File: src/rtl/booth_mul_pkg.sv
// rtl/booth_mul_pkg.sv - shared constants and types for the booth_mul multiplier
//
// Contents:
//   DEFAULT_WIDTH   default operand width
//   COUNT_W         iteration counter width for DEFAULT_WIDTH
//   count_width()   iteration counter width for any operand width
//   booth_pair_e    encodings of the Booth pair {Q[0], q_m1}
//   state_e         sequencer states
package booth_mul_pkg;

   localparam int DEFAULT_WIDTH = 8;
   localparam int COUNT_W       = $clog2(DEFAULT_WIDTH);

   // A 1-bit operand would give $clog2() == 0; keep the counter at least 1 bit.
   function automatic int count_width(input int w);
      return (w > 1) ? $clog2(w) : 1;
   endfunction

   typedef enum logic [1:0] {
      BOOTH_NOP0 = 2'b00,
      BOOTH_ADD  = 2'b01,
      BOOTH_SUB  = 2'b10,
      BOOTH_NOP1 = 2'b11
   } booth_pair_e;

   typedef enum logic {
      ST_IDLE = 1'b0,
      ST_RUN  = 1'b1
   } state_e;

endpackage

File: src/rtl/booth_mul_if.sv
// rtl/booth_mul_if.sv - start/done handshake bundle between sequencer and booth_mul
//
// Signals (WIDTH-bit operands, 2*WIDTH-bit product split in halves):
//   start    one-cycle request, operands sampled on the same edge
//   inbus1   multiplicand M, signed
//   inbus2   multiplier Q, signed
//   prod_hi  upper half of product
//   prod_lo  lower half of product
//   busy     high while iterating
//   done     one-cycle pulse when the product becomes valid
//   ovf      product exceeds WIDTH signed bits (only with BOOTH_MUL_OVF_EN)
// Modports: master = sequencer side, slave = multiplier side.
interface booth_mul_if
   import booth_mul_pkg::*;
#(
   parameter int WIDTH = DEFAULT_WIDTH
);

   logic             start;
   logic [WIDTH-1:0] inbus1;
   logic [WIDTH-1:0] inbus2;
   logic [WIDTH-1:0] prod_hi;
   logic [WIDTH-1:0] prod_lo;
   logic             busy;
   logic             done;
`ifdef BOOTH_MUL_OVF_EN
   logic             ovf;
`endif

   modport master (
      output start, inbus1, inbus2,
      input  prod_hi, prod_lo, busy, done
`ifdef BOOTH_MUL_OVF_EN
      , input ovf
`endif
   );

   modport slave (
      input  start, inbus1, inbus2,
      output prod_hi, prod_lo, busy, done
`ifdef BOOTH_MUL_OVF_EN
      , output ovf
`endif
   );

endinterface

File: src/rtl/parallel_adder.sv
// rtl/parallel_adder.sv - N-bit ripple-free parallel adder with carry in/out
//
// Ports:
//   a, b   N-bit addends
//   cin    carry in
//   sum    N-bit sum
//   cout   carry out
module parallel_adder #(
   parameter int N = 9
) (
   input  logic [N-1:0] a,
   input  logic [N-1:0] b,
   input  logic         cin,
   output logic [N-1:0] sum,
   output logic         cout
);

   logic [N:0] full;

   assign full = {1'b0, a} + {1'b0, b} + {{N{1'b0}}, cin};
   assign sum  = full[N-1:0];
   assign cout = full[N];

endmodule

File: src/rtl/booth_mul.sv
// rtl/booth_mul.sv - sequential signed radix-2 Booth multiplier, one step per clock
//
// Ports:
//   clk   rising-edge clock
//   rst   asynchronous active-low reset
//   bus   booth_mul_if.slave: start/inbus1/inbus2 in, prod_hi/prod_lo/busy/done out
// Optional feature: BOOTH_MUL_OVF_EN adds the registered ovf output.
module booth_mul
   import booth_mul_pkg::*;
#(
   parameter int WIDTH = DEFAULT_WIDTH
) (
   input  logic        clk,
   input  logic        rst,
   booth_mul_if.slave  bus
);

   localparam int            CW         = count_width(WIDTH);
   localparam logic [CW-1:0] LAST_COUNT = CW'(WIDTH - 1);

   state_e           state;
   state_e           state_nxt;

   // A and M carry one extra sign bit so that negating M = -2^(WIDTH-1) is exact.
   logic [WIDTH:0]   a_reg;
   logic [WIDTH:0]   m_reg;
   logic [WIDTH-1:0] q_reg;
   logic             q_m1;
   logic [CW-1:0]    count;
   logic             busy_d;

   logic             busy;
   logic             accept;
   logic             last_iter;

   booth_pair_e      pair;
   logic [WIDTH:0]   add_b;
   logic             add_cin;
   logic [WIDTH:0]   add_sum;
   logic             add_cout_unused;
   logic [WIDTH:0]   a_step;
   logic [WIDTH:0]   a_next;
   logic [WIDTH-1:0] q_next;

   // ---------------------------------------------------------------
   // Sequencer: state register / next state / outputs
   // ---------------------------------------------------------------
   always_ff @(posedge clk or negedge rst) begin
      if (!rst) begin
         state <= ST_IDLE;
      end else begin
         state <= state_nxt;
      end
   end

   always_comb begin
      state_nxt = state;
      unique case (state)
         ST_IDLE: if (bus.start) state_nxt = ST_RUN;
         ST_RUN:  if (count == LAST_COUNT) state_nxt = ST_IDLE;
         default: state_nxt = ST_IDLE;
      endcase
   end

   // start is only looked at in IDLE, so a request during RUN is dropped.
   always_comb begin
      busy      = (state == ST_RUN);
      accept    = (state == ST_IDLE) && bus.start;
      last_iter = (state == ST_RUN) && (count == LAST_COUNT);
   end

   // ---------------------------------------------------------------
   // Booth step: one shared adder does both A+M and A-M
   // ---------------------------------------------------------------
   assign pair = booth_pair_e'({q_reg[0], q_m1});

   always_comb begin
      add_b   = m_reg;
      add_cin = 1'b0;
      a_step  = a_reg;
      unique case (pair)
         BOOTH_ADD: begin
            a_step = add_sum;
         end
         BOOTH_SUB: begin
            add_b   = ~m_reg;
            add_cin = 1'b1;
            a_step  = add_sum;
         end
         BOOTH_NOP0, BOOTH_NOP1: begin
            a_step = a_reg;
         end
         default: begin
            a_step = a_reg;
         end
      endcase
   end

   parallel_adder #(
      .N (WIDTH + 1)
   ) u_adder (
      .a    (a_reg),
      .b    (add_b),
      .cin  (add_cin),
      .sum  (add_sum),
      .cout (add_cout_unused)
   );

   // Arithmetic right shift of {A, Q, q_m1}; the bit leaving Q becomes q_m1.
   assign a_next = {a_step[WIDTH], a_step[WIDTH:1]};
   assign q_next = {a_step[0], q_reg[WIDTH-1:1]};

   always_ff @(posedge clk or negedge rst) begin
      if (!rst) begin
         a_reg <= '0;
         q_reg <= '0;
         q_m1  <= 1'b0;
         m_reg <= '0;
         count <= '0;
      end else if (accept) begin
         a_reg <= '0;
         q_reg <= bus.inbus2;
         q_m1  <= 1'b0;
         m_reg <= {bus.inbus1[WIDTH-1], bus.inbus1};
         count <= '0;
      end else if (busy) begin
         a_reg <= a_next;
         q_reg <= q_next;
         q_m1  <= q_reg[0];
         count <= count + CW'(1);
      end
   end

   always_ff @(posedge clk or negedge rst) begin
      if (!rst) begin
         busy_d <= 1'b0;
      end else begin
         busy_d <= busy;
      end
   end

`ifdef BOOTH_MUL_OVF_EN
   // Judged on the values the final shift is about to write, so ovf lands
   // on the same edge as the product.
   logic ovf_reg;

   always_ff @(posedge clk or negedge rst) begin
      if (!rst) begin
         ovf_reg <= 1'b0;
      end else if (accept) begin
         ovf_reg <= 1'b0;
      end else if (last_iter) begin
         ovf_reg <= (a_next[WIDTH-1:0] != {WIDTH{q_next[WIDTH-1]}});
      end
   end

   assign bus.ovf = ovf_reg;
`endif

   // ---------------------------------------------------------------
   // Outputs: registers, or gates on registered busy/busy_d only
   // ---------------------------------------------------------------
   assign bus.prod_hi = a_reg[WIDTH-1:0];
   assign bus.prod_lo = q_reg;
   assign bus.busy    = busy;
   assign bus.done    = !busy && busy_d;

endmodule

File: src/flat_wrapper.sv
// flat-port wrapper written by rule: the top's interface ports become plain ports
module booth_mul_flat import booth_mul_pkg::*;
#(
   parameter int WIDTH = DEFAULT_WIDTH
)
  (clk, rst, bus_start, bus_inbus1, bus_inbus2, bus_prod_hi, bus_prod_lo, bus_busy, bus_done);
  booth_mul_if #(.WIDTH(WIDTH)) bus_i ();
  input  logic clk;
  input  logic rst;
  input wire logic [$bits(bus_i.start)-1:0] bus_start;
  input wire logic [$bits(bus_i.inbus1)-1:0] bus_inbus1;
  input wire logic [$bits(bus_i.inbus2)-1:0] bus_inbus2;
  output wire logic [$bits(bus_i.prod_hi)-1:0] bus_prod_hi;
  output wire logic [$bits(bus_i.prod_lo)-1:0] bus_prod_lo;
  output wire logic [$bits(bus_i.busy)-1:0] bus_busy;
  output wire logic [$bits(bus_i.done)-1:0] bus_done;
  assign bus_i.start = bus_start;
  assign bus_i.inbus1 = bus_inbus1;
  assign bus_i.inbus2 = bus_inbus2;
  assign bus_prod_hi = bus_i.prod_hi;
  assign bus_prod_lo = bus_i.prod_lo;
  assign bus_busy = bus_i.busy;
  assign bus_done = bus_i.done;
  booth_mul #(.WIDTH(WIDTH)) u_core (.clk(clk), .rst(rst), .bus(bus_i));
endmodule
File: config.mk
export PLATFORM = ihp-sg13g2
export DESIGN_NAME = booth_mul_flat
export DESIGN_NICKNAME = d
export VERILOG_FILES = /design/src/rtl/booth_mul_pkg.sv /design/src/rtl/booth_mul_if.sv /design/src/rtl/parallel_adder.sv /design/src/rtl/booth_mul.sv /design/src/flat_wrapper.sv
export SDC_FILE = /design/constraint.sdc
export NUM_CORES = 1
export LEC_CHECK = 0
export ABC_CLOCK_PERIOD_IN_PS = 2450
export BUFFER_PORTS_ARGS = -buffer_cell sg13g2_buf_2
export CORE_UTILIZATION = 63
export CTS_BUF_LIST = sg13g2_buf_16
export CTS_CLUSTER_DIAMETER = 100
export CTS_CLUSTER_SIZE = 5
export DETAILED_ROUTE_END_ITERATION = 10
export PLACE_DENSITY = 0.88
export SLEW_MARGIN = 20
export SYNTH_ARGS = -nofsm -noshare
export SYNTH_HDL_FRONTEND = slang
export SYNTH_SLANG_ARGS = --single-unit
File: constraint.sdc
create_clock -name clk -period 2.45 [get_ports clk]
set_input_delay 0.49 -clock clk [delete_from_list [all_inputs] [get_ports clk]]
set_output_delay 0.49 -clock clk [all_outputs]
set_load 0.02 [all_outputs]
==> results by stage, run 1 <==
Synth:
- The commonest register cell after synthesis is dfrbpq_1.
- The cell count after synthesis came out at 281.
- The synthesized design contains 30 register bits.
- The number of different library cells in the post-synthesis netlist is 30.
- The net count after synthesis is 300.
- A synthesized cell averages 14.4 sq um.
- The sequential-to-total area share from yosys stat is 36.4%.
- For this run, the number of Yosys warnings is 1.
- The synthesized area is 0.00403 sq mm.

STA:
- Hold is met by 297 ps.
- Measured against its own limit, the worst slew margin works out to 86.1%.
- The highest clock rate is 623 MHz.
- The number of hold violations in the final report is 0.
- The final-report max-slew violation count was 0.
- The worst path uses 65.6% of the clock period.
- Between clock sinks in the finished design, the worst skew comes to 7.33 ps.
- The setup violation total in the final timing report is 0.
- The max-fanout violation count is 0.
- The routed design could run at a clock period as short as 1610 ps.
- In the final timing run, aggregate negative setup slack is 0 ps.
- At the pin with the least slew margin, the transition time is 349 ps.
- Setup repair after global routing left no endpoint under its margin.

Detailed routing:
- The routed layout has 2293 vias.
- The routed length per placed instance is 25.8 microns.
- The total Metal4 wirelength after detailed routing is 778 microns.
- The total routed wire length on the Metal2 layer is 4480 microns.
- The number of antenna-violating nets in the routed design is 0.
- For this block, the initial DRC count from the detailed router was 186.
- The final layout contains routed wiring with a total length of 8640 microns.
- The number of vias per cell is 6.84.
- The routed design uses 3360 microns of Metal3 wire.
- The DRC violations left is 0.
- The first detailed-routing pass took 4 iterations.

Clock network:
- The root buffer cell chosen for the clock tree is buf_16.
- Post-CTS timing repair inserted 0 buffers for setup.
- The CTS tree is built.
- The number of clock sinks is 30.
- The number of gates resized after CTS was 0.
- Buffers inserted during clock tree synthesis total 9.
- The clock latency at the later pin of the worst-skew pair is 160 ps.
- The H-tree was split into 3 levels.
- After clock tree synthesis, the clock-pin slew on the worst setup and hold paths is 20 ps.
- The number of buffers between clock root and the deepest sink is 2.
- The number of hold buffers added after cts is 0.

GRT:
- The via count of the first global-routing pass is 2159.
- Entering global routing, the biggest net connects 9 pins.
- The global-route wire length before repair is 13800 microns.
- The remaining global-route overflow is 0.
- The initial antenna violation count is 0.
- In the global route stage, overall resource usage came out at 9.56%.

Worst setup path:
- The largest single stage delay on the critical path is 220 ps.
- The signal on the critical path passes through buf_1 > nand2b_2 > a21oi_1 > or3_2 > a21oi_1 > nor2_1 > a221oi_1 > xnor2_1 > o21ai_1.
- By instance count, the cell type seen most on the critical path is a21oi_1.
- The peak fanout along the critical path is 7.
- The worst setup path is launched from a flip-flop.
- The element type at the critical path end is a flip-flop.
- The category of the most critical setup path is reg2reg.
- The critical path required time is 2490 ps.
- The cell with the biggest individual delay on the critical path is or3_2.
- Data arrives at the worst endpoint at 1640 ps.

Finish:
- The number of nets in the layout is 354.
- Compared with the post-synthesis result, the final layout area differs by 18.0%.
- Counting the fill cells in the layout gives 248.
- The final standard cell area without fillers is 0.00476 sq mm.
- The core utilization of the finished layout is 79.0%.
- The share of cells above drive strength 1 is 15.2%.
- The number of antenna diodes in the final layout is 0.

Die:
- In this run the vertical extent of the chip is 115 microns.
- The die footprint is 0.0132 sq mm.
- The effective utilization at floorplan is 67.0%.
- The flow inserted 0 tap cells.
- During I/O placement, the number of pins put on the boundary was 37.
- The die is 115 microns wide.
- The number of placement rows is 20.
- The region available for standard cell placement spans 0.00602 sq mm.

Place:
- The HPWL after detailed placement is 6180 microns.
- The total placed instance area is 0.00434 sq mm.
- In this run the tool buffered the top-level ports with 36 buffer cells.
- The placer's final routability congestion estimate is 0.471.

Outcome:
- The run finished with clean final reports.

Min path:
- The tightest min-delay check is of the reg2reg type.

Job:
- The total of max-cap violations is 0.
-- per-layer routing --
layer   GRT usage, %  share of wire [%]  vias to the layer above
Metal1             -                  -                     1111
Metal2          26.1                 52                     1030
Metal3          13.1                 39                      149
Metal4         0.770                9.0                        3
Metal5             0               0.15                        -
-- cell usage in the layout (no fill, tap or decap), types with 3 or more instances in the layout --
cell type  synthesis  layout
a21oi_1           19      19
o21ai_1           32      32
nand3_1            8       8
mux2_1            11      11
xor2_1             6       6
nor2_1            21      21
a221oi_1           6       6
nand3b_1           7       7
nor3_1             7       7
nor2b_1           19      19
dfrbpq_1          30      30
buf_2              7      36
nor4_1             3       3
a22oi_1           10      10
a21o_1             8       8
buf_16             0       9
nand4_1            4       4
xnor2_1           13      13
and3_1             3       3
buf_1             11      29
nand2b_2           3       3
inv_1              5       7
nand2b_1           6       6
nand2_1           31      31
-- worst max-delay path, delay by kind of cell (launching register included) --
kind	cells	cell delay (ps)
xor+xnor	1	140
compound gates	4	530
simple gates	3	440
buf+inv	1	170
flops	1	210
-- cells in the mapped netlist (all sizes together), types with 7 or more instances --
master	number	share of area, %
nand3	8	1.8
xnor2	13	4.7
nand2	31	5.6
buf	22	5.7
nor2b	20	4.6
mux2	11	4.9
nor3	7	1.6
dfrbpq	30	36
a21o	8	2.5
o21ai	32	7.2
a22oi	10	2.7
a21oi	20	4.6
nand2b	9	2.4
nand3b	7	2.2
nor2	21	3.8
-- final cells by class --
type                       count  area [sq um]  share of cell area [%]
clock buffer                   9           408                    8.57
inverter                       5          27.2                   0.572
timing repair buffer          65           537                    11.3
clock inverter                 2          10.9                   0.229
sequential                    30          1470                    30.9
multi-input combinational    224          2310                    48.5
-- cell families after synthesis --
| family | synth area share, % |
|---|---|
| compound gates | 19.2 |
| xor+xnor | 6.84 |
| buf+inv | 6.34 |
| flops | 36.4 |
| mux | 4.95 |
| simple gates | 26.2 |
-- through the flow --
stage | instances | setup WS, ps
finish | 335 | 844
global route | 335 | 691
global placement | 324 | 953
floorplan | 281 | 1060
detailed placement | 324 | 896
CTS | 335 | 861
-- path summary, 6_finish.rpt --
kind                       slack, ps               endpoint                   from  cells past startpoint
hold reg to reg                  300  u_core.bus.prod_lo[2]  u_core.bus.prod_lo[3]                      2
hold / removal                   300  u_core.bus.prod_lo[2]  u_core.bus.prod_lo[3]                      2
setup / recovery                 840        u_core.a_reg[4]        u_core.a_reg[0]                      9
min in group asynchronous        520        u_core.count[1]                    rst                      1
setup reg to reg                 840        u_core.a_reg[4]        u_core.a_reg[0]                      9
max in group asynchronous       1420        u_core.a_reg[2]                    rst                      3
Power of run 1 is not shown: default switching activity piles up to over one toggle a cycle in this logic, so the estimate is an artifact.
==> inputs of run 2 (changes only) <==
--- a/config.mk
+++ b/config.mk
@@ -5,14 +5,14 @@
 export SDC_FILE = /design/constraint.sdc
 export NUM_CORES = 1
 export LEC_CHECK = 0
-export ABC_CLOCK_PERIOD_IN_PS = 2450
+export ABC_CLOCK_PERIOD_IN_PS = 1500
 export BUFFER_PORTS_ARGS = -buffer_cell sg13g2_buf_2
-export CORE_UTILIZATION = 63
+export CORE_UTILIZATION = 58
 export CTS_BUF_LIST = sg13g2_buf_16
 export CTS_CLUSTER_DIAMETER = 100
 export CTS_CLUSTER_SIZE = 5
 export DETAILED_ROUTE_END_ITERATION = 10
-export PLACE_DENSITY = 0.88
+export PLACE_DENSITY = 0.82
 export SLEW_MARGIN = 20
 export SYNTH_ARGS = -nofsm -noshare
 export SYNTH_HDL_FRONTEND = slang
==> constraint.sdc (replaced) <==
create_clock -name clk -period 1.5 [get_ports clk]
set_input_delay 0.3 -clock clk [delete_from_list [all_inputs] [get_ports clk]]
set_output_delay 0.3 -clock clk [all_outputs]
set_load 0.02 [all_outputs]
==> run 2 against run 1 <==
Cell area grew 2.6%. Core utilization decreased by 4.9 points. Final cell count grew 3.3%. First-iteration DRC count fell by 23%. Maximum frequency is 11% higher. Hold slack got worse by 6.4 ps. Register-to-register slack got worse by 790 ps. Flip-flop and latch count did not move. Critical path depth down 1. Count of clock-buffer cells in the layout stayed put. Clock skew decreased by 3.9 ps. Highest routed layer unchanged. Sequential share of layout area is 0.72 points lower.
==> results by stage, run 2 (synthesis gave the netlist of run 1 again) <==
Outcome:
- Status: complete, no violations (unchanged).

Place:
- The placer's final routability congestion estimate was 0.464 (was 0.471).
- The total placed instance area came to 0.00442 sq mm (was 0.00434 sq mm).
- The HPWL after detailed placement was 6200 microns (was 6180 microns).
- The post-place setup slack was 72.2 ps (was 896 ps).
- The number of port buffers is 36 (unchanged).

Die:
- The number of placement rows came to 21 (was 20).
- The die boundary height is 118 microns (was 115 microns).
- The top-level I/O count is 37 (unchanged).
- The die footprint came to 0.0140 sq mm (was 0.0132 sq mm).
- The effective utilization at floorplan was 61.2% (was 67.0%).
- The width of the chip was 118 microns (was 115 microns).
- The number of well-tap cells placed is 0 (unchanged).
- The total core area is 0.00659 sq mm (was 0.00602 sq mm).

Finish:
- The final standard cell area without fillers came to 0.00489 sq mm (was 0.00476 sq mm).
- Commonest cells after routing, fill and taps aside: 41 x buf_2, 34 x buf_1, 32 x o21ai_1, 31 x nand2_1, 28 x dfrbpq_1 (was 36 x buf_2, 32 x o21ai_1, 31 x nand2_1, 30 x dfrbpq_1, 29 x buf_1).
- The number of nets in the layout was 365 (was 354).
- The share of cells above drive strength 1 is 18.5% (was 15.2%).
- The number of antenna repair diodes was 0 (unchanged).
- The area overhead of the layout relative to synthesis came to 21.1% (was 18.0%).
- The most common cell after layout, fill and taps aside is buf_2 (unchanged).

GRT:
- The global-route wire length before repair is 13500 microns (was 13800 microns).
- The pin count of the biggest net entering global routing is 9 (unchanged).
- The via count of the first global-routing pass came to 2131 (was 2159).
- The global-route usage over all layers is 8.50% (was 9.56%).
- The initial antenna violation count came to 0 (unchanged).
- The remaining global-route overflow is 0 (unchanged).

Worst setup path:
- The arrival time at the worst endpoint is 1480 ps (was 1640 ps).
- The peak per-stage delay on the critical path is 240 ps (was 220 ps).
- The combined buffer and inverter count along the critical path came to 0 (was 1).
- The critical path required time is 1540 ps (was 2490 ps).
- The category of the most critical setup path is reg2reg (unchanged).
- The peak fanout along the critical path is 7 (unchanged).
- The library cell appearing most often on the critical path is a221oi_1 (was a21oi_1).
- The element type at the critical path end is a flip-flop (unchanged).
- The cell with the biggest individual delay on the critical path is dfrbpq_1 (was or3_2).
- Cell chain of the critical path: nand3b_1 > and3_1 > nor2b_1 > a221oi_1 > or3_1 > a221oi_1 > xnor2_1 > o21ai_1 (was buf_1 > nand2b_2 > a21oi_1 > or3_2 > a21oi_1 > nor2_1 > a221oi_1 > xnor2_1 > o21ai_1).
- The type of element launching the critical path is a flip-flop (unchanged).
- The kind of cell adding the most delay to the critical path is simple AND/OR/NAND/NOR gates (was compound AO/OA/AOI/OAI gates).

Clock network:
- The CTS buffer count is 9 (unchanged).
- The number of buffers between clock root and the deepest sink is 2 (unchanged).
- The clock-pin slew reported for the worst setup and hold paths after clock tree synthesis is 20 ps (about the same).
- The cell chosen for the clock root is buf_16 (unchanged).
- The number of hold buffers added after cts is 0 (unchanged).
- The number of clock sinks came to 30 (unchanged).
- The clock latency at the later pin of the worst-skew pair is 160 ps (about the same).
- The number of levels in the clock H-tree is 3 (unchanged).
- The CTS tree is built (unchanged).

STA:
- The setup violation total in the final timing report is 0 (unchanged).
- The pin slew with the least headroom to its limit is 305 ps (was 349 ps).
- The shortest period the worst path allows is 1440 ps (was 1610 ps).
- The number of hold violations in the final report came to 0 (unchanged).
- The worst slew margin relative to its limit is 87.8% (was 86.1%).
- The total negative slack for setup checks is 0 ps (unchanged).
- The final-report max-slew violation count is 0 (unchanged).
- The worst path setup slack after routing is 58.6 ps (was 844 ps).
- The clock tree skew after final layout is 3.43 ps (was 7.33 ps).
- The max-fanout violation count is 0 (unchanged).
- The fraction of the cycle the final worst path needs came to 96.1% (was 65.6%).
- The highest clock rate is 694 MHz (was 623 MHz).

Detailed routing:
- The total routed wire length on the Metal2 layer was 4780 microns (was 4480 microns).
- The iteration count of the initial detailed-routing pass was 4 (unchanged).
- The total via count after detailed routing is 2248 (was 2293).
- The aggregate routed wire length is 8590 microns (was 8640 microns).
- The total Metal3 wirelength after detailed routing is 3320 microns (was 3360 microns).
- The number of DRC violations after detailed-routing iteration 0 was 144 (was 186).
- The total Metal4 wirelength after detailed routing was 453 microns (was 778 microns).
- The routed length per placed instance was 24.8 microns (was 25.8 microns).
- The number of antenna-violating nets in the routed design is 0 (unchanged).
- The DRC violations left was 0 (unchanged).
- The number of vias per cell was 6.50 (was 6.84).

Job:
- The total of max-cap violations is 0 (unchanged).

Min path:
- The type of the most critical hold path is reg2reg (unchanged).
==> run 2: cell types whose count changed in the layout (fill, tap and decap cells not counted), sizes merged <==
cell / change
buf: +11
==> run 2: area by class of cell <==
cell class / instances / area, sq um
inverters: 5 / 27.2
clock buffers: 9 / 408
clock inverters: 2 / 10.9
flip-flops and latches: 30 / 1470
fillers: 283 / 1710
repair buffers: 76 / 633
multi-input cells: 224 / 2330
==> run 2: metal layers <==
layer	vias to the layer above	share of wire, %	track usage (%)
Metal1	1135	-	-
Metal5	-	0.42	0
Metal2	1011	56	23.8
Metal3	99	39	11.7
Metal4	3	5.3	0
==> run 2: tightest hold or removal path: cells and delay by family (launching register included) <==
kind | cells | cell delay (ps)
flops | 1 | 180
simple gates | 1 | 40
compound gates | 1 | 40
==> run 2: final timing paths <==
kind                                        from                     to  slack, ps  cells after the start
setup / recovery                 u_core.m_reg[0]        u_core.a_reg[4]         60                      8
hold reg to reg            u_core.bus.prod_lo[5]  u_core.bus.prod_lo[4]        290                      2
max in group asynchronous                    rst        u_core.m_reg[0]        820                      2
hold / removal             u_core.bus.prod_lo[5]  u_core.bus.prod_lo[4]        290                      2
setup reg to reg                 u_core.m_reg[0]        u_core.a_reg[4]         60                      8
min in group asynchronous                    rst  u_core.bus.prod_lo[7]        380                      1
==> run 2: timing repair <==
action	4_1_cts	5_1_grt
setup buffers	0	1
gates resized for setup	0	11
setup endpoints to repair	0	4
==> run 2: per-stage QoR <==
| step | util [%] | instances | hold slack (ps) |
|---|---|---|---|
| after floorplan | - | 281 | 258 |
| after global placement | 67.1 | 334 | 280 |
| after detailed placement | 67.1 | 334 | 284 |
| after CTS | 73.4 | 345 | 286 |
| after global routing | 74.1 | 346 | 302 |
| final | 74.1 | 346 | 290 |
Power of run 2 is left out for the same reason.
==> inputs of run 3 (changes only) <==
--- a/config.mk
+++ b/config.mk
@@ -5,14 +5,13 @@
 export SDC_FILE = /design/constraint.sdc
 export NUM_CORES = 1
 export LEC_CHECK = 0
-export ABC_CLOCK_PERIOD_IN_PS = 1500
+export ABC_CLOCK_PERIOD_IN_PS = 1200
 export BUFFER_PORTS_ARGS = -buffer_cell sg13g2_buf_2
-export CORE_UTILIZATION = 58
+export CORE_UTILIZATION = 53
 export CTS_BUF_LIST = sg13g2_buf_16
-export CTS_CLUSTER_DIAMETER = 100
 export CTS_CLUSTER_SIZE = 5
 export DETAILED_ROUTE_END_ITERATION = 10
-export PLACE_DENSITY = 0.82
+export PLACE_DENSITY = 0.79
 export SLEW_MARGIN = 20
 export SYNTH_ARGS = -nofsm -noshare
 export SYNTH_HDL_FRONTEND = slang
==> constraint.sdc (replaced) <==
create_clock -name clk -period 1.2 [get_ports clk]
set_input_delay 0.24 -clock clk [delete_from_list [all_inputs] [get_ports clk]]
set_output_delay 0.24 -clock clk [all_outputs]
set_load 0.02 [all_outputs]
==> run 3 against run 2 <==
The flow now finishes with violations (setup timing). Cell area rose by 6.8%. Global-route usage down 0.18 points. Maximum frequency up 9.0%. First-iteration DRC count rose by 43%. Final cell count increased by 11%. Critical path depth unchanged. Count of clock-buffer cells in the layout unchanged. Die area is 6.6% higher. Wire length down 1.6%. Critical path type unchanged. Critical endpoint unchanged. Highest routed layer unchanged.
==> results by stage, run 3 (synthesis gave the netlist of run 1 again) <==
Outcome:
- Status: finished with violations (was complete, no violations).
- The final reports fail on setup timing.

GRT:
- The via count of the first global-routing pass is 2266 (was 2131).
- The initial antenna violation count is 0 (unchanged).
- The global-route usage over all layers came to 8.32% (was 8.50%).
- The pin count of the biggest net entering global routing is 9 (unchanged).
- The remaining global-route overflow is 0 (unchanged).
- The global-route wire length before repair is 13800 microns (was 13500 microns).

Clock network:
- The number of hold buffers added after cts is 0 (unchanged).
- The clock-pin slew reported for the worst setup and hold paths after clock tree synthesis is 20 ps (about the same).
- The CTS buffer count is 9 (unchanged).
- The number of buffers between clock root and the deepest sink is 2 (unchanged).
- The CTS tree is built (unchanged).
- The cell chosen for the clock root is buf_16 (unchanged).
- The clock latency at the later pin of the worst-skew pair was 160 ps (about the same).
- The number of clock sinks came to 30 (unchanged).
- The number of levels in the clock H-tree is 3 (unchanged).

Die:
- The total core area is 0.00722 sq mm (was 0.00659 sq mm).
- The width of the chip was 122 microns (was 118 microns).
- The effective utilization at floorplan was 55.8% (was 61.2%).
- The die boundary height is 122 microns (was 118 microns).
- The number of placement rows is 22 (was 21).
- The die footprint is 0.0149 sq mm (was 0.0140 sq mm).
- The number of well-tap cells placed is 0 (unchanged).
- The top-level I/O count is 37 (unchanged).

Detailed routing:
- The aggregate routed wire length is 8450 microns (was 8590 microns).
- The iteration count of the initial detailed-routing pass is 4 (unchanged).
- The number of DRC violations after detailed-routing iteration 0 is 206 (was 144).
- The number of antenna-violating nets in the routed design is 0 (unchanged).
- The DRC violations left is 0 (unchanged).
- The total via count after detailed routing came to 2299 (was 2248).
- The number of vias per cell is 6.00 (was 6.50).
- The routed length per placed instance is 22.1 microns (was 24.8 microns).

STA:
- The final-report max-slew violation count is 0 (unchanged).
- The worst slew margin relative to its limit was 87.4% (was 87.8%).
- The clock tree skew after final layout came to 1.35 ps (was 3.43 ps).
- The total negative slack for setup checks is -591 ps (was 0 ps).
- The max-fanout violation count came to 0 (unchanged).
- The highest clock rate came to 756 MHz (was 694 MHz).
- The fraction of the cycle the final worst path needs was 110% (was 96.1%).
- The shortest period the worst path allows is 1320 ps (was 1440 ps).
- The setup violation total in the final timing report was 6 (was 0).
- The pin slew with the least headroom to its limit is 315 ps (was 305 ps).
- The number of hold violations in the final report is 0 (unchanged).
- The worst path setup slack after routing is -123 ps (was 58.6 ps).
- Setup repair after global routing could not meet its margin everywhere.

Worst setup path:
- The critical path required time is 1230 ps (was 1540 ps).
- The arrival time at the worst endpoint came to 1360 ps (was 1480 ps).
- The element type at the critical path end is a flip-flop (unchanged).
- The type of element launching the critical path is a flip-flop (unchanged).
- The peak fanout along the critical path is 6 (was 7).
- The category of the most critical setup path is reg2reg (unchanged).

Finish:
- The most common cell after layout, fill and taps aside is buf_1 (was buf_2).
- The final standard cell area without fillers is 0.00522 sq mm (was 0.00489 sq mm).
- The area overhead of the layout relative to synthesis is 29.4% (was 21.1%).
- The number of antenna repair diodes is 0 (unchanged).
- The share of cells above drive strength 1 is 21.4% (was 18.5%).
- Commonest cells after routing, fill and taps aside: 56 x buf_1, 48 x buf_2, 32 x o21ai_1, 31 x nand2_1, 25 x dfrbpq_1 (was 41 x buf_2, 34 x buf_1, 32 x o21ai_1, 31 x nand2_1, 28 x dfrbpq_1).
- The number of nets in the layout is 397 (was 365).

Min path:
- The type of the most critical hold path is in2reg (was reg2reg).

Place:
- The placer's final routability congestion estimate is 0.498 (was 0.464).
- The HPWL after detailed placement came to 6450 microns (was 6200 microns).
- The number of port buffers came to 36 (unchanged).
- The total placed instance area is 0.00467 sq mm (was 0.00442 sq mm).
- The post-place setup slack came to -127 ps (was 72.2 ps).

Job:
- The total of max-cap violations is 0 (unchanged).
==> run 3: changes by cell type in the layout (fill, tap and decap cells not counted), sizes merged <==
cell  delta
buf     +32
inv      +5
==> run 3: critical path: stages (launching register included) <==
cell	delay, ps
dfrbpq_2	210
nor2b_2	160
nand2b_2	70
or3_2	210
a221oi_1	150
or3_1	130
a221oi_1	90
xnor2_1	120
o21ai_1	70
==> run 3: stage by stage <==
step           utilization [%]  instances  hold slack [ps]
2_1_floorplan                -        281              258
3_3_place_gp              64.7        363              281
3_5_place_dp              64.7        363              285
4_1_cts                   71.7        382              241
5_1_grt                   72.3        383              258
6_report                  72.3        383              255
==> run 3: final timing paths <==
path                                            start               endpoint  slack, ps  cells after the start
worst max-delay path            u_core.bus.prod_lo[0]        u_core.a_reg[4]       -120                      8
worst min-delay path                    bus_inbus1[4]        u_core.m_reg[4]        260                      3
worst max register to register  u_core.bus.prod_lo[0]        u_core.a_reg[4]       -120                      8
worst min register to register  u_core.bus.prod_lo[3]  u_core.bus.prod_lo[2]        290                      2
max in group asynchronous                         rst        u_core.m_reg[1]        610                      2
min in group asynchronous                         rst        u_core.bus.busy        310                      1
==> run 3: cell type report <==
cell class                 instances  area, sq um
clock buffer                       9          408
fill                             352         2000
inverter                           5         27.2
sequential                        30         1480
timing repair buffer             108          918
clock inverter                     7         38.1
multi-input combinational        224         2350
==> run 3: routing by layer <==
metal	GRT usage (%)	wire (microns)	vias to the layer above
Metal5	0.0750	25	-
Metal4	0	420	2
Metal1	-	-	1203
Metal2	22.6	4630	1016
Metal3	11.9	3370	78
==> run 3: timing repair <==
item                                    CTS  global route
endpoints found under the setup margin    8             9
gates resized for setup                  12             7
pin swaps                                 6             0
setup buffers                             3             1
Power of run 3 is left out for the same reason.
